`src/rtl/riscv_lsu_pkg.sv`:
```
// Shared types for the load/store unit: FSM states, access sizes, size helper.
// Latency: n/a (types and a pure function only).
// Backpressure: n/a.
package riscv_lsu_pkg;

    typedef enum logic [1:0] {
        IDLE  = 2'd0,
        ISSUE = 2'd1,
        WAIT  = 2'd2,
        DONE  = 2'd3
    } lsu_state_t;

    typedef enum logic [1:0] {
        SZ_B = 2'd0,
        SZ_H = 2'd1,
        SZ_W = 2'd2,
        SZ_D = 2'd3
    } lsu_size_t;

    // Number of bytes touched by an access of the given size code.
    function automatic logic [3:0] size_bytes(input logic [1:0] size);
        return 4'd1 << size;
    endfunction

endpackage

```
`src/rtl/lsu_align.sv`:
```
// Lane alignment: byte-enable mask, store data lane shift, load extract and extend.
// Latency: purely combinational.
// Backpressure: none; outputs follow inputs.
module lsu_align
    import riscv_lsu_pkg::*;
#(
    parameter int XLEN  = 32,
    parameter int NB    = XLEN / 8,
    parameter int OFF_W = $clog2(XLEN / 8)
) (
    input  logic [1:0]       size,
    input  logic [OFF_W-1:0] offset,
    input  logic             is_unsigned,
    input  logic [XLEN-1:0]  wdata,
    input  logic [XLEN-1:0]  rdata_lo,
    input  logic [XLEN-1:0]  rdata_hi,
    output logic [NB-1:0]    be_lo,
    output logic [NB-1:0]    be_hi,
    output logic [XLEN-1:0]  wdata_lo,
    output logic [XLEN-1:0]  wdata_hi,
    output logic [XLEN-1:0]  load_data
);

    localparam logic [2*NB-1:0] ONE_M = 1;

    logic [6:0]        bit_shift;
    logic [2*NB-1:0]   byte_mask;
    logic [2*XLEN-1:0] wdata_wide;
    logic [XLEN-1:0]   rd_shift;
    logic [XLEN-1:0]   keep;
    logic              sign_bit;

    // Mask and data are formed across two beats' worth of lanes, then split into halves.
    always_comb begin
        bit_shift  = 7'(offset) << 3;
        byte_mask  = ((ONE_M << size_bytes(size)) - ONE_M) << offset;
        wdata_wide = {{XLEN{1'b0}}, wdata} << bit_shift;
        rd_shift   = XLEN'({rdata_hi, rdata_lo} >> bit_shift);
        // keep = ones over the loaded width; shifting by the full width yields all-ones
        keep       = ~({XLEN{1'b1}} << {size_bytes(size), 3'b000});
        case (size)
            SZ_B:    sign_bit = rd_shift[7];
            SZ_H:    sign_bit = rd_shift[15];
            SZ_W:    sign_bit = rd_shift[31];
            default: sign_bit = rd_shift[XLEN-1];
        endcase
        load_data  = (rd_shift & keep) | (~keep & {XLEN{sign_bit & ~is_unsigned}});
    end

    assign be_lo    = byte_mask[NB-1:0];
    assign be_hi    = byte_mask[2*NB-1:NB];
    assign wdata_lo = wdata_wide[XLEN-1:0];
    assign wdata_hi = wdata_wide[2*XLEN-1:XLEN];

endmodule

```
`src/rtl/riscv_lsu.sv`:
```
// Load/store unit: turns a core access into one or two aligned valid/ready memory beats.
// Latency: aligned store 2 cycles, aligned load 3 cycles, fault 1 cycle, plus beats/waits.
// Backpressure: holds each beat on mem_valid until mem_ready; stalls the core meanwhile.
module riscv_lsu
    import riscv_lsu_pkg::*;
#(
    parameter int XLEN           = 32,
    parameter int ADDR_W         = 32,
    parameter int MISALIGN_SPLIT = 1
) (
    input  logic              clk,
    input  logic              rst,
    input  logic              req_valid,
    input  logic              req_we,
    input  logic [1:0]        req_size,
    input  logic              req_unsigned,
    input  logic [ADDR_W-1:0] req_addr,
    input  logic [XLEN-1:0]   req_wdata,
    output logic              stall,
    output logic              rsp_valid,
    output logic [XLEN-1:0]   rsp_rdata,
    output logic              rsp_fault,
    output logic              mem_valid,
    input  logic              mem_ready,
    output logic              mem_we,
    output logic [ADDR_W-1:0] mem_addr,
    output logic [XLEN/8-1:0] mem_be,
    output logic [XLEN-1:0]   mem_wdata,
    input  logic              mem_rvalid,
    input  logic [XLEN-1:0]   mem_rdata
);

    localparam int NB    = XLEN / 8;
    localparam int OFF_W = $clog2(NB);

    lsu_state_t        state, state_nxt;
    logic              beat, two_beats;
    logic              r_we, r_uns, r_fault;
    logic [1:0]        r_size;
    logic [ADDR_W-1:0] r_addr;
    logic [XLEN-1:0]   r_wdata, rdata_lo, rdata_hi;

    logic              req_two, req_fault, accept, beat_done, next_beat;
    logic [ADDR_W-1:0] base_addr;
    logic [NB-1:0]     be_lo, be_hi;
    logic [XLEN-1:0]   wd_lo, wd_hi, load_data;

    // An access crosses a lane boundary when its last byte lands past the word.
    assign req_two   = (5'(req_addr[OFF_W-1:0]) + 5'(size_bytes(req_size))) > 5'(NB);
    assign req_fault = ((req_size == SZ_D) && (XLEN == 32)) ||
                       (req_two && (MISALIGN_SPLIT == 0));
    assign accept    = (state == IDLE) && req_valid;
    assign beat_done = ((state == ISSUE) && mem_ready && r_we) ||
                       ((state == WAIT) && mem_rvalid);
    assign next_beat = beat_done && two_beats && !beat;
    assign base_addr = {r_addr[ADDR_W-1:OFF_W], {OFF_W{1'b0}}};

    lsu_align #(.XLEN(XLEN)) u_align (
        .size        (r_size),
        .offset      (r_addr[OFF_W-1:0]),
        .is_unsigned (r_uns),
        .wdata       (r_wdata),
        .rdata_lo    (rdata_lo),
        .rdata_hi    (rdata_hi),
        .be_lo       (be_lo),
        .be_hi       (be_hi),
        .wdata_lo    (wd_lo),
        .wdata_hi    (wd_hi),
        .load_data   (load_data)
    );

    // State register.
    always_ff @(posedge clk or posedge rst) begin
        if (rst) state <= IDLE;
        else     state <= state_nxt;
    end

    // Next state: faults skip memory; a second beat loops back to ISSUE.
    always_comb begin
        state_nxt = state;
        case (state)
            IDLE:    if (req_valid)  state_nxt = req_fault ? DONE : ISSUE;
            ISSUE:   if (mem_ready)  state_nxt = !r_we ? WAIT : (next_beat ? ISSUE : DONE);
            WAIT:    if (mem_rvalid) state_nxt = next_beat ? ISSUE : DONE;
            DONE:    state_nxt = IDLE;
            default: state_nxt = IDLE;
        endcase
    end

    // Request capture, beat index and read-beat data registers.
    always_ff @(posedge clk or posedge rst) begin
        if (rst) begin
            beat      <= 1'b0;
            two_beats <= 1'b0;
            r_we      <= 1'b0;
            r_uns     <= 1'b0;
            r_fault   <= 1'b0;
            r_size    <= 2'd0;
            r_addr    <= '0;
            r_wdata   <= '0;
            rdata_lo  <= '0;
            rdata_hi  <= '0;
        end else begin
            if (accept) begin
                r_we      <= req_we;
                r_uns     <= req_unsigned;
                r_size    <= req_size;
                r_addr    <= req_addr;
                r_wdata   <= req_wdata;
                two_beats <= req_two;
                r_fault   <= req_fault;
                beat      <= 1'b0;
            end else if (next_beat) begin
                beat <= 1'b1;
            end
            if ((state == WAIT) && mem_rvalid) begin
                if (beat) rdata_hi <= mem_rdata;
                else      rdata_lo <= mem_rdata;
            end
        end
    end

    // Outputs decoded from state; beat fields are zero outside ISSUE, stall drops during reset.
    always_comb begin
        stall     = 1'b0;
        rsp_valid = 1'b0;
        rsp_fault = 1'b0;
        rsp_rdata = '0;
        mem_valid = 1'b0;
        mem_we    = 1'b0;
        mem_addr  = '0;
        mem_be    = '0;
        mem_wdata = '0;
        case (state)
            IDLE:  stall = req_valid & ~rst;
            ISSUE: begin
                stall     = 1'b1;
                mem_valid = 1'b1;
                mem_we    = r_we;
                mem_addr  = beat ? base_addr + ADDR_W'(NB) : base_addr;
                mem_be    = beat ? be_hi : be_lo;
                mem_wdata = beat ? wd_hi : wd_lo;
            end
            WAIT:  stall = 1'b1;
            DONE: begin
                rsp_valid = 1'b1;
                rsp_fault = r_fault;
                rsp_rdata = (r_fault || r_we) ? '0 : load_data;
            end
            default: ;
        endcase
    end

endmodule

```
`config.mk`:
```
export PLATFORM = ihp-sg13g2
export DESIGN_NAME = riscv_lsu
export DESIGN_NICKNAME = d
export VERILOG_FILES = /design/src/rtl/riscv_lsu_pkg.sv /design/src/rtl/lsu_align.sv /design/src/rtl/riscv_lsu.sv
export SDC_FILE = /design/constraint.sdc
export NUM_CORES = 1
export LEC_CHECK = 0
export BUFFER_PORTS_ARGS = -buffer_cell sg13g2_buf_2
export CORE_ASPECT_RATIO = 0.7
export CORE_UTILIZATION = 60
export DETAILED_ROUTE_END_ITERATION = 8
export GPL_TIMING_DRIVEN = 1
export PLACE_DENSITY_LB_ADDON = 0.3
export SLEW_MARGIN = 5
export SYNTH_ARGS = -nofsm -noshare
export SYNTH_HDL_FRONTEND = slang
export SYNTH_SLANG_ARGS = --single-unit
```
`constraint.sdc`:
```
create_clock -name clk -period 3.9 [get_ports clk]
set_input_delay 0 -clock clk [delete_from_list [all_inputs] [get_ports clk]]
set_output_delay 0 -clock clk [all_outputs]
set_load 0.01 [all_outputs]
```
`ihp-sg13g2_excerpts/config.mk`:
```
# Excerpt of ihp-sg13g2/config.mk
# A value set with ?= is a default, which the design's own settings replace.
export DONT_USE_CELLS += \
sg13g2_lgcp_1 \
sg13g2_sighold \
sg13g2_slgcp_1 \
sg13g2_dfrbp_2
export MIN_ROUTING_LAYER    ?= Metal2
export MAX_ROUTING_LAYER    ?= Metal5
```
`ihp-sg13g2_excerpts/tech.lef`:
```
# Excerpt of ihp-sg13g2/lef/sg13g2_tech.lef
LAYER Metal2
  TYPE ROUTING ;
  DIRECTION VERTICAL ;
  PITCH 0.48 ;
  WIDTH 0.20 ;
END Metal2
LAYER Metal3
  TYPE ROUTING ;
  DIRECTION HORIZONTAL ;
  PITCH 0.42 ;
  WIDTH 0.20 ;
END Metal3
LAYER Metal4
  TYPE ROUTING ;
  DIRECTION VERTICAL ;
  PITCH 0.48 ;
  WIDTH 0.20 ;
END Metal4
LAYER Metal5
  TYPE ROUTING ;
  DIRECTION HORIZONTAL ;
  PITCH 0.42 ;
  WIDTH 0.20 ;
END Metal5
# Excerpt of ihp-sg13g2/lef/sg13g2_stdcell.lef
SITE CoreSite
  CLASS CORE ;
  SIZE 0.48 BY 3.78 ;
END CoreSite
```
`ihp-sg13g2_excerpts/setRC.tcl`:
```
# Excerpt of ihp-sg13g2/setRC.tcl
# kohm/um and pF/um, for estimates until the routed wires are extracted.
set_layer_rc -layer Metal2 -resistance 2.53519E-03 -capacitance 1.69121E-04
set_layer_rc -layer Metal3 -resistance 1.54329E-03 -capacitance 1.82832E-04
set_layer_rc -layer Metal4 -resistance 6.31424E-04 -capacitance 1.66454E-04
set_layer_rc -layer Metal5 -resistance 6.84051E-04 -capacitance 8.57431E-05
set_wire_rc -signal -resistance 2.07259E-03 -capacitance 1.73072E-04
set_wire_rc -clock -resistance 2.48603E-03 -capacitance 1.44812E-04
```
`ihp-sg13g2_excerpts/cells.lib`:
```
/* An excerpt, not the whole library; the values are those that the flow read. Cells: for some kinds
   of gate, the type with the most instances after synthesis of the first run. Some cells of the
   worst setup path after synthesis of the first run are included. Some of that path's arcs have
   their delay table, with only the index points near the path's slews and loads. Everything else is
   left out. */
/* ihp-sg13g2/lib/sg13g2_stdcell_typ_1p20V_25C.lib */
library (sg13g2_stdcell_typ_1p20V_25C) {
  delay_model : table_lookup;
  capacitive_load_unit (1,pf);
  leakage_power_unit : "1pW";
  time_unit : "1ns";
  voltage_unit : "1V";
  nom_temperature : 25;
  nom_voltage : 1.2;
  operating_conditions (sg13g2_stdcell_typ_1p20V_25C) {
    process : 1;
    temperature : 25;
    voltage : 1.2;
  }
  lu_table_template (TIMING_DELAY_7x7ds1) {
    variable_1 : input_net_transition;
    variable_2 : total_output_net_capacitance;
  }
  cell (sg13g2_a21oi_1) {
    area : 9.072;
    pin (Y) {
      direction : "output";
      function : "!((A1*A2)+B1)";
      timing () {
        related_pin : "A2";
        timing_sense : negative_unate;
        timing_type : combinational;
        cell_rise (TIMING_DELAY_7x7ds1) {
          index_1 ("0.174, 0.3294, 0.6408");
          index_2 ("0.001, 0.0234");
          values ( \
            "0.100136, 0.247476", \
            "0.12236, 0.296557", \
            "0.149599, 0.375366" \
          );
        }
      }
    }
    pin (A1) {
      direction : "input";
      capacitance : 0.00301392;
    }
    pin (A2) {
      direction : "input";
      capacitance : 0.00304949;
    }
    pin (B1) {
      direction : "input";
      capacitance : 0.00287829;
    }
  }
  cell (sg13g2_dfrbpq_1) {
    area : 48.9888;
    cell_leakage_power : 510.516;
    pin (Q) {
      direction : "output";
      function : "IQ";
    }
    pin (CLK) {
      direction : "input";
      capacitance : 0.00276968;
    }
    pin (D) {
      direction : "input";
      capacitance : 0.00141962;
    }
    pin (RESET_B) {
      direction : "input";
      capacitance : 0.00508666;
    }
    ff (IQ,IQN) {
      clear : "RESET_B'";
      clocked_on : "CLK";
      next_state : "D";
    }
  }
  cell (sg13g2_inv_1) {
    area : 5.4432;
    pin (Y) {
      direction : "output";
      function : "!(A)";
      timing () {
        related_pin : "A";
        timing_sense : negative_unate;
        timing_type : combinational;
        cell_rise (TIMING_DELAY_7x7ds1) {
          index_1 ("0.0186, 0.0966");
          index_2 ("0.108, 0.18, 0.3");
          values ( \
            "0.318905, 0.518173, 0.849492", \
            "0.363448, 0.563548, 0.894211" \
          );
        }
      }
    }
    pin (A) {
      direction : "input";
      capacitance : 0.00286745;
    }
  }
  cell (sg13g2_mux2_1) {
    area : 18.144;
    cell_leakage_power : 246.339;
    pin (X) {
      direction : "output";
      function : "(!S*A0)+(S*A1)";
    }
    pin (A0) {
      direction : "input";
      capacitance : 0.00278055;
    }
    pin (A1) {
      direction : "input";
      capacitance : 0.00288461;
    }
    pin (S) {
      direction : "input";
      capacitance : 0.00505031;
    }
  }
  cell (sg13g2_nand2_1) {
    area : 7.2576;
    cell_leakage_power : 81.2456;
    pin (Y) {
      direction : "output";
      function : "!(A*B)";
      timing () {
        related_pin : "B";
        timing_sense : negative_unate;
        timing_type : combinational;
        cell_fall (TIMING_DELAY_7x7ds1) {
          index_1 ("0.6408, 1.263, 2.5074");
          index_2 ("0.001, 0.0234");
          values ( \
            "0.116725, 0.327295", \
            "0.151386, 0.445147", \
            "0.202186, 0.606791" \
          );
        }
      }
    }
    pin (A) {
      direction : "input";
      capacitance : 0.00288593;
    }
    pin (B) {
      direction : "input";
      capacitance : 0.00297812;
    }
  }
  cell (sg13g2_nor2_1) {
    area : 7.2576;
    cell_leakage_power : 82.9235;
    pin (Y) {
      direction : "output";
      function : "!(A+B)";
    }
    pin (A) {
      direction : "input";
      capacitance : 0.00304068;
    }
    pin (B) {
      direction : "input";
      capacitance : 0.00291906;
    }
  }
}
```
# Use of the excerpt's cells after synthesis of the first run
# synth_cell_usage
lib_cell,n,total_area_um2
mux2_1,172,3120.8
dfrbpq_1,129,6319.6
nor2_1,48,348.4
nand2_1,44,319.3
a21oi_1,28,254.0
inv_1,16,87.1
other types (31),296,4186.7
all cells,733,14635.8

# Cell delays on the worst setup path before layout of the first run
# Ideal clock, no wire load.
# synth_launch
path_kind,input-to-output
input_arrival_ns,0.0000
# synth_path_arcs
lib_cell,pins,edge_in_out,in_slew_ns,fanout,load_pF,arc_delay_ns
inv_1,A->Y,fall->rise,0.0000,130,0.6606,1.8348
nand2_1,B->Y,rise->fall,2.6604,1,0.0030,0.2458
a21oi_1,A2->Y,fall->rise,0.2499,1,0.0100,0.1755
# synth_path_end
t_arrival_ns,2.2561
t_required_ns,3.9000
setup_slack_ns,1.6439

==> impl_summary.md, run 1 <==
Die
The floorplan step defined a core boundary enclosing approximately 24000 um^2. The initial core utilization is 0.612. The chip width is roughly 220 um. The flow inserted 0 tap cells. The chip height is 166 um. The overall die area is ~37000 um^2. After floorplanning, the core was divided into 34 placement rows.

The number of top-level pins is between 200 and 250.

Timing
Measured against its own limit, the worst slew margin works out to 0.796. At the pin with the least slew margin, the transition time is 511 ps. The max-fanout violation count is 1. Across the routed clock network, the largest skew measured is between 6 and 7 ps.

Summed over all failing endpoints, the final setup total negative slack is 0 ps. For this run, the top clock speed supported by timing is about 400 MHz. In the finished design, the share of the clock period the worst path needs comes to 0.637.

Setup violations remaining at the end of the flow were counted as 0. The max-slew violation count is 0. The smallest hold slack is around 190 ps. The final critical path time including I/O delays and setup is 2480 ps. The final-report hold violation count is 0. Setup repair after global routing left no endpoint under its margin.

Pwr
The internal power of the cells totals 5.44 mW. Of the total power, registers draw 0.417. IR analysis of the VDD net gives a maximum drop of between 0.008 and 0.009 V.

Of the total power, the share spent switching nets is 0.282. The combinational cell fraction of total power is 0.358. Dividing total power by cell area gives a power density of 386 nW/um^2. In this run the static leakage power is 477 nW. Of the total power, the clock network draws 0.225. The net switching power is 2.14 mW.

Placed design
Summing all placed instances gives a cell area of 16400 um^2. The congestion estimate from routability-driven global placement came to 0.551. The total instance count after detailed placement is 962. The half-perimeter wire length after detailed placement is 26300 um.

Port buffering added just over 200 buffers.

Critical path
The kind of start point of the critical path is a flip-flop. In this run the critical register-to-register path is launched from state[0]. The worst setup path startpoint is r_addr[0]. Data on the critical path is required at its endpoint by between 3000 and 4000 ps. Along the worst path, the maximum fanout reaches 8. The most numerous cell type found on the critical path is buf_1.

The critical path goes through buf_1, buf_1, buf_1, buf_1, buf_1, mux4_1, a21o_1, buf_2. The worst stage delay on the critical path is between 300 and 400 ps. The largest individual stage delay along the critical path comes from the cell buf_1.

The setup slack on the worst flop-to-flop path is 2290 ps. The endpoint class of the critical path is a primary output. At the worst endpoint, the arrival time is 2480 ps.

The worst setup path is of the flip-flop to primary output kind.

Route
The Metal2 wire length is 19300 um. The detailed router finished its first iteration with 453 violations. After detailed routing, the average wire length per cell comes to 32.1 um.

The routed design has 35900 um of wire. In the routed design, unresolved DRC markers number 0. The highest routed metal layer is Metal5. The routed layout has 7287 vias. The number of nets with antenna violations after routing is 0. The first detailed-routing pass ran for 5 iterations. The routed design uses 1620 um of Metal4 wire. The detail-routed via count per cell is around 6.5. Wire segments on Metal3 add up to 14900 um in the final route.

Clocking
Post-CTS timing repair inserted 0 buffers for setup. The clock passes through at most 3 buffers. The cell sitting at the root of the clock tree is a buf_8. Clock latency on the worst-skew pair, taken at its later pin, is ~370 ps.

TritonCTS built the clock tree. The number of gates resized after CTS was 0. The number of sinks on the clock net is 129. The number of clock buffers added by TritonCTS is ~50. The number of levels in the clock H-tree is 5. Clock-pin slew was measured on the worst setup and hold paths at roughly 20 ps.

GRT
The largest net degree at the start of global routing is 17. The number of antenna violations at the first check in global routing is 0. The first global-routing pass estimated 55800 um of wire.

The number of global-route vias before repair is 7529. For this run, the total global-route usage over all layers was measured as 0.129. The global route total overflow is 0.

Logic synthesis
Synthesis inferred 129 register bits. The average instance in the mapped netlist occupies 20.0 um^2. For this run, the number of Yosys warnings is 1. The post-synthesis instance total is around 730.

The share of the Yosys chip area taken by registers is 0.432. The area of the mapped netlist is 14600 um^2. In the synthesized netlist the dominant register cell turns out to be dfrbpq_1. After synthesis, the netlist uses 37 different library cells.

Job
The number of max-cap violations is 0.

Final layout
The layout cell share with drive strength beyond 1 is 0.248. The finished layout cell area is just under 20000 um^2. The net count reported at finish is between 1k and 1.5k.

At the end of the flow the core is filled with cells to 0.820. The antenna diode count is 0. The post-layout instance count excluding filler cells is 1117. The area overhead of the layout relative to synthesis is 34.1%.

Worst hold path
The type of the tightest min-delay check is primary input to flip-flop. The worst min-delay path startpoint is req_addr[27].

Run status
The run finished, with violations left. The final reports fail on fanout limit.
==> layout make-up <==
cell class / count / area [um^2]
multi-input cells: 519 / 7460
flip-flops and latches: 129 / 6320
fillers: 776 / 4310
repair buffers: 400 / 4230
clock buffers: 49 / 1500
inverters: 17 / 94.3
tie cells: 2 / 14.5
clock inverters: 1 / 5.44
==> final timing paths <==
path | cells past startpoint | end
max in group asynchronous | 8 | r_wdata[11]
worst min-delay path | 3 | r_addr[27]
worst max-delay path | 8 | rsp_rdata[26]
worst min register to register | 1 | rdata_hi[17]
worst max register to register | 6 | r_addr[22]
min in group asynchronous | 3 | rdata_hi[3]
==> synth_stat cells (6+ instances only) <==
| library cell | number | area (um^2) |
|---|---|---|
| buf_4 | 6 | 87.1 |
| mux4_1 | 32 | 1220 |
| nor3_2 | 7 | 114 |
| a21o_1 | 26 | 330 |
| o21ai_1 | 19 | 172 |
| nor3_1 | 7 | 63.5 |
| a21oi_1 | 28 | 254 |
| nand2_1 | 44 | 319 |
| mux2_1 | 172 | 3120 |
| nand3_1 | 10 | 90.7 |
| a22oi_1 | 26 | 282 |
| buf_2 | 27 | 245 |
| xnor2_1 | 7 | 102 |
| inv_1 | 16 | 87.1 |
| dfrbpq_1 | 129 | 6320 |
| buf_1 | 23 | 167 |
| nor2_1 | 48 | 348 |
| buf_8 | 11 | 259 |
| nor4_2 | 6 | 131 |
| and2_1 | 32 | 290 |
| nand2b_1 | 21 | 191 |
==> layout by cell type (no fill, tap or decap), types with 10 or more instances in the layout <==
cell and count:
and2_1 32, a21oi_1 28, nand3_1 10, dfrbpq_1 129, buf_8 33, buf_2 207
a22oi_1 26, buf_1 88, nand2_1 44, a21o_1 26, inv_1 17, mux4_1 32
buf_16 16, nor2_1 48, mux2_1 172, dlygate4sd3_1 105, nand2b_1 21, o21ai_1 19
==> critical path: cells and delay by family (launching register included) <==
| family | cells | cell delay (ps) |
|---|---|---|
| muxes | 1 | 330 |
| buffers and inverters | 6 | 1410 |
| AOI/OAI and AO/OA | 1 | 140 |
| DFF | 1 | 240 |
==> sequential cells by signal, indices dropped and copies added, names as in the netlist, 2 cells and up <==
signal / flops
r_addr: 32
r_wdata: 32
rdata_lo: 32
rdata_hi: 24
r_size: 2
state: 2
==> cell families (layout without fill, tap and decap cells) <==
family	after synthesis	after routing	synth area share
multiplexers	205	205	0.298
AO/OA/AOI/OAI	102	102	0.0739
buffers and inverters	84	467	0.0583
AND/OR/NAND/NOR	201	201	0.127
flip-flops	129	129	0.432
other	1	2	0.000496
XOR/XNOR	11	11	0.0109
==> per-stage QoR <==
stage | worst slack [ps] | power, mW
CTS | 1430 | 7.52
global route | 1270 | 7.90
global placement | 1970 | 5.58
detailed placement | 1850 | 5.71
floorplan | 1480 | 5.06
finish | 1420 | 7.58
==> power groups by stage <==
| stage | Sequential [mW] | Combinational (mW) | Clock [mW] |
|---|---|---|---|
| finish | 3.16 | 2.71 | 1.70 |
| global route | 3.23 | 2.91 | 1.77 |
| CTS | 3.15 | 2.67 | 1.70 |
| detailed placement | 3.15 | 2.56 | 0 |
| global placement | 3.10 | 2.48 | 0 |
| floorplan | 2.98 | 2.08 | 0 |
==> what timing repair did <==
item / CTS / global route
hold endpoints to repair: 130 / 0
hold buffers: 105 / 0
endpoints found under the setup margin: 0 / 0
==> metal layers <==
layer / GRT usage / up-vias
Metal4: 0.00574 / 2
Metal1: - / 3536
Metal2: 0.332 / 3465
Metal3: 0.191 / 284
Metal5: 0 / -
(Power assumes the default switching activity.)
==> run 2, diff against run 1 <==
--- a/config.mk
+++ b/config.mk
@@ -7,7 +7,7 @@
 export LEC_CHECK = 0
 export BUFFER_PORTS_ARGS = -buffer_cell sg13g2_buf_2
 export CORE_ASPECT_RATIO = 0.7
-export CORE_UTILIZATION = 60
+export CORE_UTILIZATION = 56
 export DETAILED_ROUTE_END_ITERATION = 8
 export GPL_TIMING_DRIVEN = 1
 export PLACE_DENSITY_LB_ADDON = 0.3
==> constraint.sdc (replaced) <==
create_clock -name clk -period 2.6 [get_ports clk]
set_input_delay 0 -clock clk [delete_from_list [all_inputs] [get_ports clk]]
set_output_delay 0 -clock clk [all_outputs]
set_load 0.01 [all_outputs]
==> run 2 against run 1 <==
Against the previous run: the flow still finishes with violations (fanout limit); worst hold slack gained 8.7 ps; clock power grew 51%; first-iteration DRC count shrank 4.9%; clock skew is essentially flat; total power grew 49%; combinational power grew 48%; global-route usage shrank 1.1 points; sequential share of layout area shrank 0.050 points; final area grew 0.16%; die area grew 5.8%; critical endpoint is now mem_addr[31]; count of clock-buffer cells in the layout is the same; largest power group unchanged; routed wire length shrank 2.3%.
==> impl_summary.md, run 2 (synthesis results as in run 1) <==
Critical path
The worst stage delay on the critical path is 350 ps. The family with the most delay on the worst path is simple AND/OR/NAND/NOR gates. On the critical path, the stage with the largest delay is an instance of or3_1.

The setup slack on the worst flop-to-flop path is 1000 ps. Together, buffers and inverters on the worst path number 2. At the worst endpoint, the required time is 2600 ps.

The top fanout value on the critical path is 8. The data arrival time of the critical path is approximately 2000 ps. The kind of start point of the critical path is a flip-flop. The kind of critical path is flip-flop to primary output. The endpoint class of the critical path is a primary output. The critical path goes through nand4_1, or3_1, buf_1, nor4_1, mux2_1, buf_2.

Route
The routed wire length is 35000 um. The routed length per instance is ~31 um. The detail-routed via count per cell is 6.27. The detail route stage leaves a number of antenna-violating nets equal to 0. For this run, design rule violations remaining after detail routing come to 0. The DRC violation total after the first TritonRoute iteration is about 430.

The count of TritonRoute iterations in the first routing pass is 5. The number of vias after detailed routing is 7026.

Final layout
The largest registers in the layout are r_addr: 32 flops, r_wdata: 32 flops, rdata_lo: 32 flops. The finished layout holds between 1k and 1.5k standard cells, fillers aside. The top cell types in the final layout, fill and taps aside, are buf_2, mux2_1, dfrbpq_1. The net count reported at finish is 1227.

The layout cell share with drive strength beyond 1 is 0.248. The library cell used most frequently in the layout, excluding fill and tap cells, is buf_2. The area overhead of the layout relative to synthesis is 34.3%. 0 antenna diodes ended up in the layout.

GRT
The number of antenna violations at the first check in global routing is 0. For this run, the total global-route usage over all layers was measured as 0.118. Entering global routing, the biggest net connects 17 pins.

The first-pass GRT wire length is 53000 um. The total overflow left after global routing is 0. The number of global-route vias before repair is 7498.

Timing
The top achievable clock speed is 492 MHz. The final critical path time including I/O delays and setup is 2030 ps. Between clock sinks in the finished design, the worst skew comes to around 6.5 ps. The max-slew violation count is 0. The max-fanout violation count is 1. The final setup violation count is 0.

At the pin with the least slew margin, the transition time is a little under 500 ps. The final-report hold violation count is 0. Adding up every negative setup slack in the final design gives 0 ps.

The headroom to the max-slew limit is 0.804. The final cycle utilization of the critical path is 0.782. Setup repair after global routing left no endpoint under its margin.

Die
The initial utilization of the core area, before any placement, comes to 0.573. Measured along the x axis, the die boundary spans 228 um. The chip height is 170 um.

The core area is 25500 um^2. For this floorplan the total number of well-tap instances is 0. 210 I/O pins were placed.

The site row count is 35. The floorplan step defined a die boundary enclosing 38900 um^2.

Clocking
The post-CTS setup buffer count is 0. The number of levels in the clock H-tree is 5. The post-cts repair resize count is 0. The insertion delay of the later-clocked pin in the worst-skew pair is around 360 ps. The number of buffers on the longest clock path is 3. TritonCTS built the clock tree. In this run the clock root is driven by a buf_8. The clock transition at the register clock pins on the worst setup and hold paths after CTS is 20 ps. The clock net in this run drives a total of around 130 sinks.

The number of buffers created by CTS is 49.

Placed design
The total instance count after detailed placement is ~970. The congestion estimate from routability-driven global placement came to 0.552. The total of buffers placed on input and output ports is 207.

The half-perimeter wire length after detailed placement is 25200 um.

Pwr
The power density over the cells is 574 nW/um^2. The highest ir drop seen on vdd is 0.0109 V. In this run the static leakage power is between 500 and 600 nW.

Run status
The flow ran to the end, but the final reports show violations. The final reports fail on fanout limit.

Job
The tool flagged a number of max-cap violations equal to 0.

Worst hold path
The tightest min-delay check is of the primary input to flip-flop type.
run 2: cell count changes in the layout (fill, tap and decap cells not counted):
cell / delta
buf_2: +1
buf_1: +3
run 2: final timing paths:
path                               start  cells past startpoint           end
min in group asynchronous            rst                      3    r_addr[29]
max reg2reg                     state[1]                      6  rdata_lo[13]
max                                 beat                      6  mem_addr[31]
min reg2reg                        r_uns                      1         r_uns
min                        mem_rdata[24]                      3  rdata_lo[24]
max in group asynchronous            rst                      7   r_wdata[17]
run 2: final cells by class:
class	instances	area [um^2]
Multi-Input combinational cell	519	7460
Sequential cell	129	6320
Fill cell	973	5870
Timing Repair Buffer	404	4260
Clock buffer	49	1500
Inverter	17	94.3
Tie cell	2	14.5
Clock inverter	1	5.44
run 2: metrics by stage:
step                utilization  total power [mW]  hold WS [ps]  instance area [um^2]  setup slack (ps)
floorplan                     -              7.59          79.0                 14600               176
global placement          0.644              8.44           190                 16400              1090
detailed placement        0.644              8.53           191                 16400               972
CTS                       0.770              11.3           168                 19700               572
global route              0.770              11.8           170                 19700               449
finish                    0.770              11.3           197                 19700               567
run 2: worst reg2reg max path, delay by kind of cell (launching register included):
kind                   cells  stage delay (ps)
buffers and inverters      3              600
multiplexers               1              220
flip-flops                 1              180
AND/OR/NAND/NOR            2              480
run 2: what timing repair did:
| item | 4_1_cts | 5_1_grt |
|---|---|---|
| hold buffers | 105 | 0 |
| endpoints found under the setup margin | 0 | 0 |
| hold endpoints to repair | 130 | 0 |
run 2: power breakdown:
part	internal [mW]	switching, mW
logic	2.28	1.73
registers	4.06	0.661
clock network	1.82	0.738
total	8.16	3.13
run 2: metal layers:
layer / wire, um / share of wire / vias up / global-route usage
Metal1: - / - / 3539 / -
Metal2: 18300 / 0.52 / 3313 / 0.287
Metal3: 15600 / 0.44 / 174 / 0.190
Metal4: 1210 / 0.034 / 0 / 0.00523
Metal5: 0 / 0 / - / 0
==> run 3, diff against run 2 <==
==> constraint.sdc (replaced) <==
create_clock -name clk -period 1.9 [get_ports clk]
set_input_delay 0 -clock clk [delete_from_list [all_inputs] [get_ports clk]]
set_output_delay 0 -clock clk [all_outputs]
set_load 0.01 [all_outputs]
==> run 3 against run 2 <==
Against the previous run: the flow still finishes with violations (fanout limit); non-clock buffer count grew 6; critical path depth is the same; worst hold slack lost 16 ps; die area is the same; combinational power grew 38%; sequential power grew 38%; via count grew 2.4%; routed wire length grew 2.8%; critical path type unchanged.
==> impl_summary.md, run 3 (synthesis results as in run 1) <==
Run status
The run finished, with violations left. The checks that failed: fanout limit.

GRT
For this run, the total global-route usage over all layers was measured as 0.121. The number of global-route vias before repair is between 7k and 8k. The number of antenna violations at the first check in global routing is 0. The first-pass GRT wire length is 54700 um.

Entering global routing, the biggest net connects 17 pins. The global route total overflow is 0.

Timing
The smallest hold slack is 180 ps. The max-fanout violation count came to 1. For the pin with the worst max-slew slack, the measured transition is around 480 ps. The final critical-path setup slack is 104 ps. The top achievable clock speed is 557 MHz. The final cycle utilization of the critical path is 0.945. Setup repair after global routing left no endpoint under its margin. Summed over all failing endpoints, the final setup total negative slack is 0 ps. Subtracting the final worst setup slack from the clock period gives between 1500 and 2000 ps. The max-slew violation count is 0. The worst pin sits at a relative slew slack of 0.810. The setup clock skew after layout is approximately 9.4 ps. The final-report hold violation count is 0. The final setup violation count is 0.

Critical path
Walking the worst path, the cells encountered are buf_1, buf_1, buf_1, mux4_1, a21o_1, buf_2. The kind of start point of the critical path is a flip-flop. Data on the critical path arrives at its endpoint at 1800 ps. The startpoint of the worst register-to-register path is state[1].

In this design, the critical path's most frequently occurring cell is buf_1. The endpoint required time on the critical path is 1900 ps. The top fanout value on the critical path is 8.

By startpoint and endpoint, the worst setup path is classified as flip-flop to primary output. The worst stage delay on the critical path is 280 ps. The slowest cell on the critical path is mux4_1.

Tracing the worst setup path back leads to its startpoint at r_addr[1]. The endpoint class of the critical path is a primary output.

Die
The die covers around 40000 um^2. The chip width is 228 um. For this configuration, the core starts out at a cell density of 0.573. The number of top-level pins is 210.

The floorplan step set the die height to 170 um. The site row count is 35. In this run the standard cell core region covers roughly 26000 um^2. The flow inserted 0 tap cells.

Route
The number of nets with antenna violations after routing is 0. In the routed layout, each cell is associated on average with a via count of 6.39. Detailed routing inserted a total of approximately 7k vias.

The count of TritonRoute iterations in the first routing pass is 7. The routed wire length is 36000 um. The routed length per instance is 32.0 um. The DRC violation total after the first TritonRoute iteration is 516.

For this run, design rule violations remaining after detail routing come to 0.

Clocking
The number of levels in the clock H-tree is 5. The number of buffers on the longest clock path is 3. The cell at the root of the clock tree is buf_8.

The number of sinks on the clock net is 129. TritonCTS built the clock tree. The clock reaches the later pin of the worst-skew pair after 370 ps. Clock tree synthesis inserted a total of 49 buffers.

Clock-pin slew was measured on the worst setup and hold paths at around 20 ps. The post-CTS setup buffer count is 0.

Pwr
Summed over all cells, the static leakage comes to 561 nW. The power density over the cells is 788 nW/um^2. VDD sags by at most about 0.022 V.

Placed design
Summed over all nets, the half-perimeter wirelength after detailed placement is 26200 um. OpenSTA, run right after detailed placement, puts the worst setup slack at 426 ps. The total of buffers placed on input and output ports is slightly above 200.

The routability-driven placement congestion ratio is about 0.55. The placed instances occupy a cell area of 16500 um^2.

Final layout
Leaving out fill and tap cells, the most frequent cells in the layout are buf_2, mux2_1, dfrbpq_1. The net count reported at finish is 1233. In the final layout, the registers with the most flip-flops are r_addr: 32 flops, r_wdata: 32 flops, rdata_lo: 32 flops. The commonest non-fill, non-tap cell in the layout is buf_2.

The layout cell share with drive strength beyond 1 is 0.255. The area overhead of the layout relative to synthesis is 34.7%. The finished layout cell area is 19700 um^2.

The number of antenna diodes in the final layout is 0. For this run, the share of the core covered by cells in the final layout is 0.773.

Worst hold path
The worst hold path begins at mem_rdata[24]. The worst hold path belongs to the class primary input to flip-flop.

Job
Max-cap violations in this run came to 0.
run 3: cell count changes in the layout (fill, tap and decap cells not counted):
cell | before | now
buf_2 | 208 | 215
inv_2 | 1 | 2
buf_1 | 91 | 89
inv_1 | 17 | 16
buf_4 | 0 | 1
run 3: final timing paths:
check | cells after the start | slack, ps | end
hold reg to reg | 1 | 320 | rdata_lo[7]
max in group asynchronous | 6 | 890 | r_wdata[1]
min in group asynchronous | 3 | 310 | rdata_lo[24]
setup reg to reg | 5 | 460 | rdata_lo[20]
hold / removal | 3 | 180 | rdata_lo[24]
setup / recovery | 6 | 100 | rsp_rdata[17]
run 3: stage by stage:
stage / total power [mW] / instances
2_1_floorplan: 10.4 / 734
3_3_place_gp: 11.5 / 972
3_5_place_dp: 11.7 / 972
4_1_cts: 15.4 / 1127
5_1_grt: 16.2 / 1127
6_report: 15.5 / 1127
run 3: report_power, final:
part,internal [mW],total (mW),switching [mW]
Clock,2.49,3.50,1.01
Combinational,3.14,5.53,2.40
Sequential,5.55,6.50,0.949
Total,11.2,15.5,4.35
run 3: per-layer routing:
layer / track usage / up-vias / wire length, um / part of all wire
Metal4: 0.00899 / 4 / 1710 / 0.048
Metal2: 0.310 / 3398 / 19400 / 0.54
Metal1: - / 3556 / - / -
Metal3: 0.180 / 240 / 14900 / 0.41
Metal5: 0 / - / 19 / 0.00053
run 3: what timing repair did:
item | CTS | global route
endpoints found under the setup margin | 0 | 10
endpoints found under the hold margin | 131 | 0
hold buffers | 105 | 0
resized for setup | 0 | 2
run 3: area by class of cell:
class                           count  area [um^2]
Sequential cell                   129         6320
Multi-Input combinational cell    519         7460
Tie cell                            2         14.5
Timing Repair Buffer              410         4330
Fill cell                         961         5810
Inverter                           17         96.2
Clock inverter                      1         5.44
Clock buffer                       49         1500
run 3: worst max-delay path: cells and delay by family (launching register included):
| kind | cells | cell delay (ps) |
|---|---|---|
| AO/OA/AOI/OAI | 1 | 120 |
| buffers and inverters | 4 | 770 |
| flip-flops | 1 | 260 |
| multiplexers | 1 | 280 |
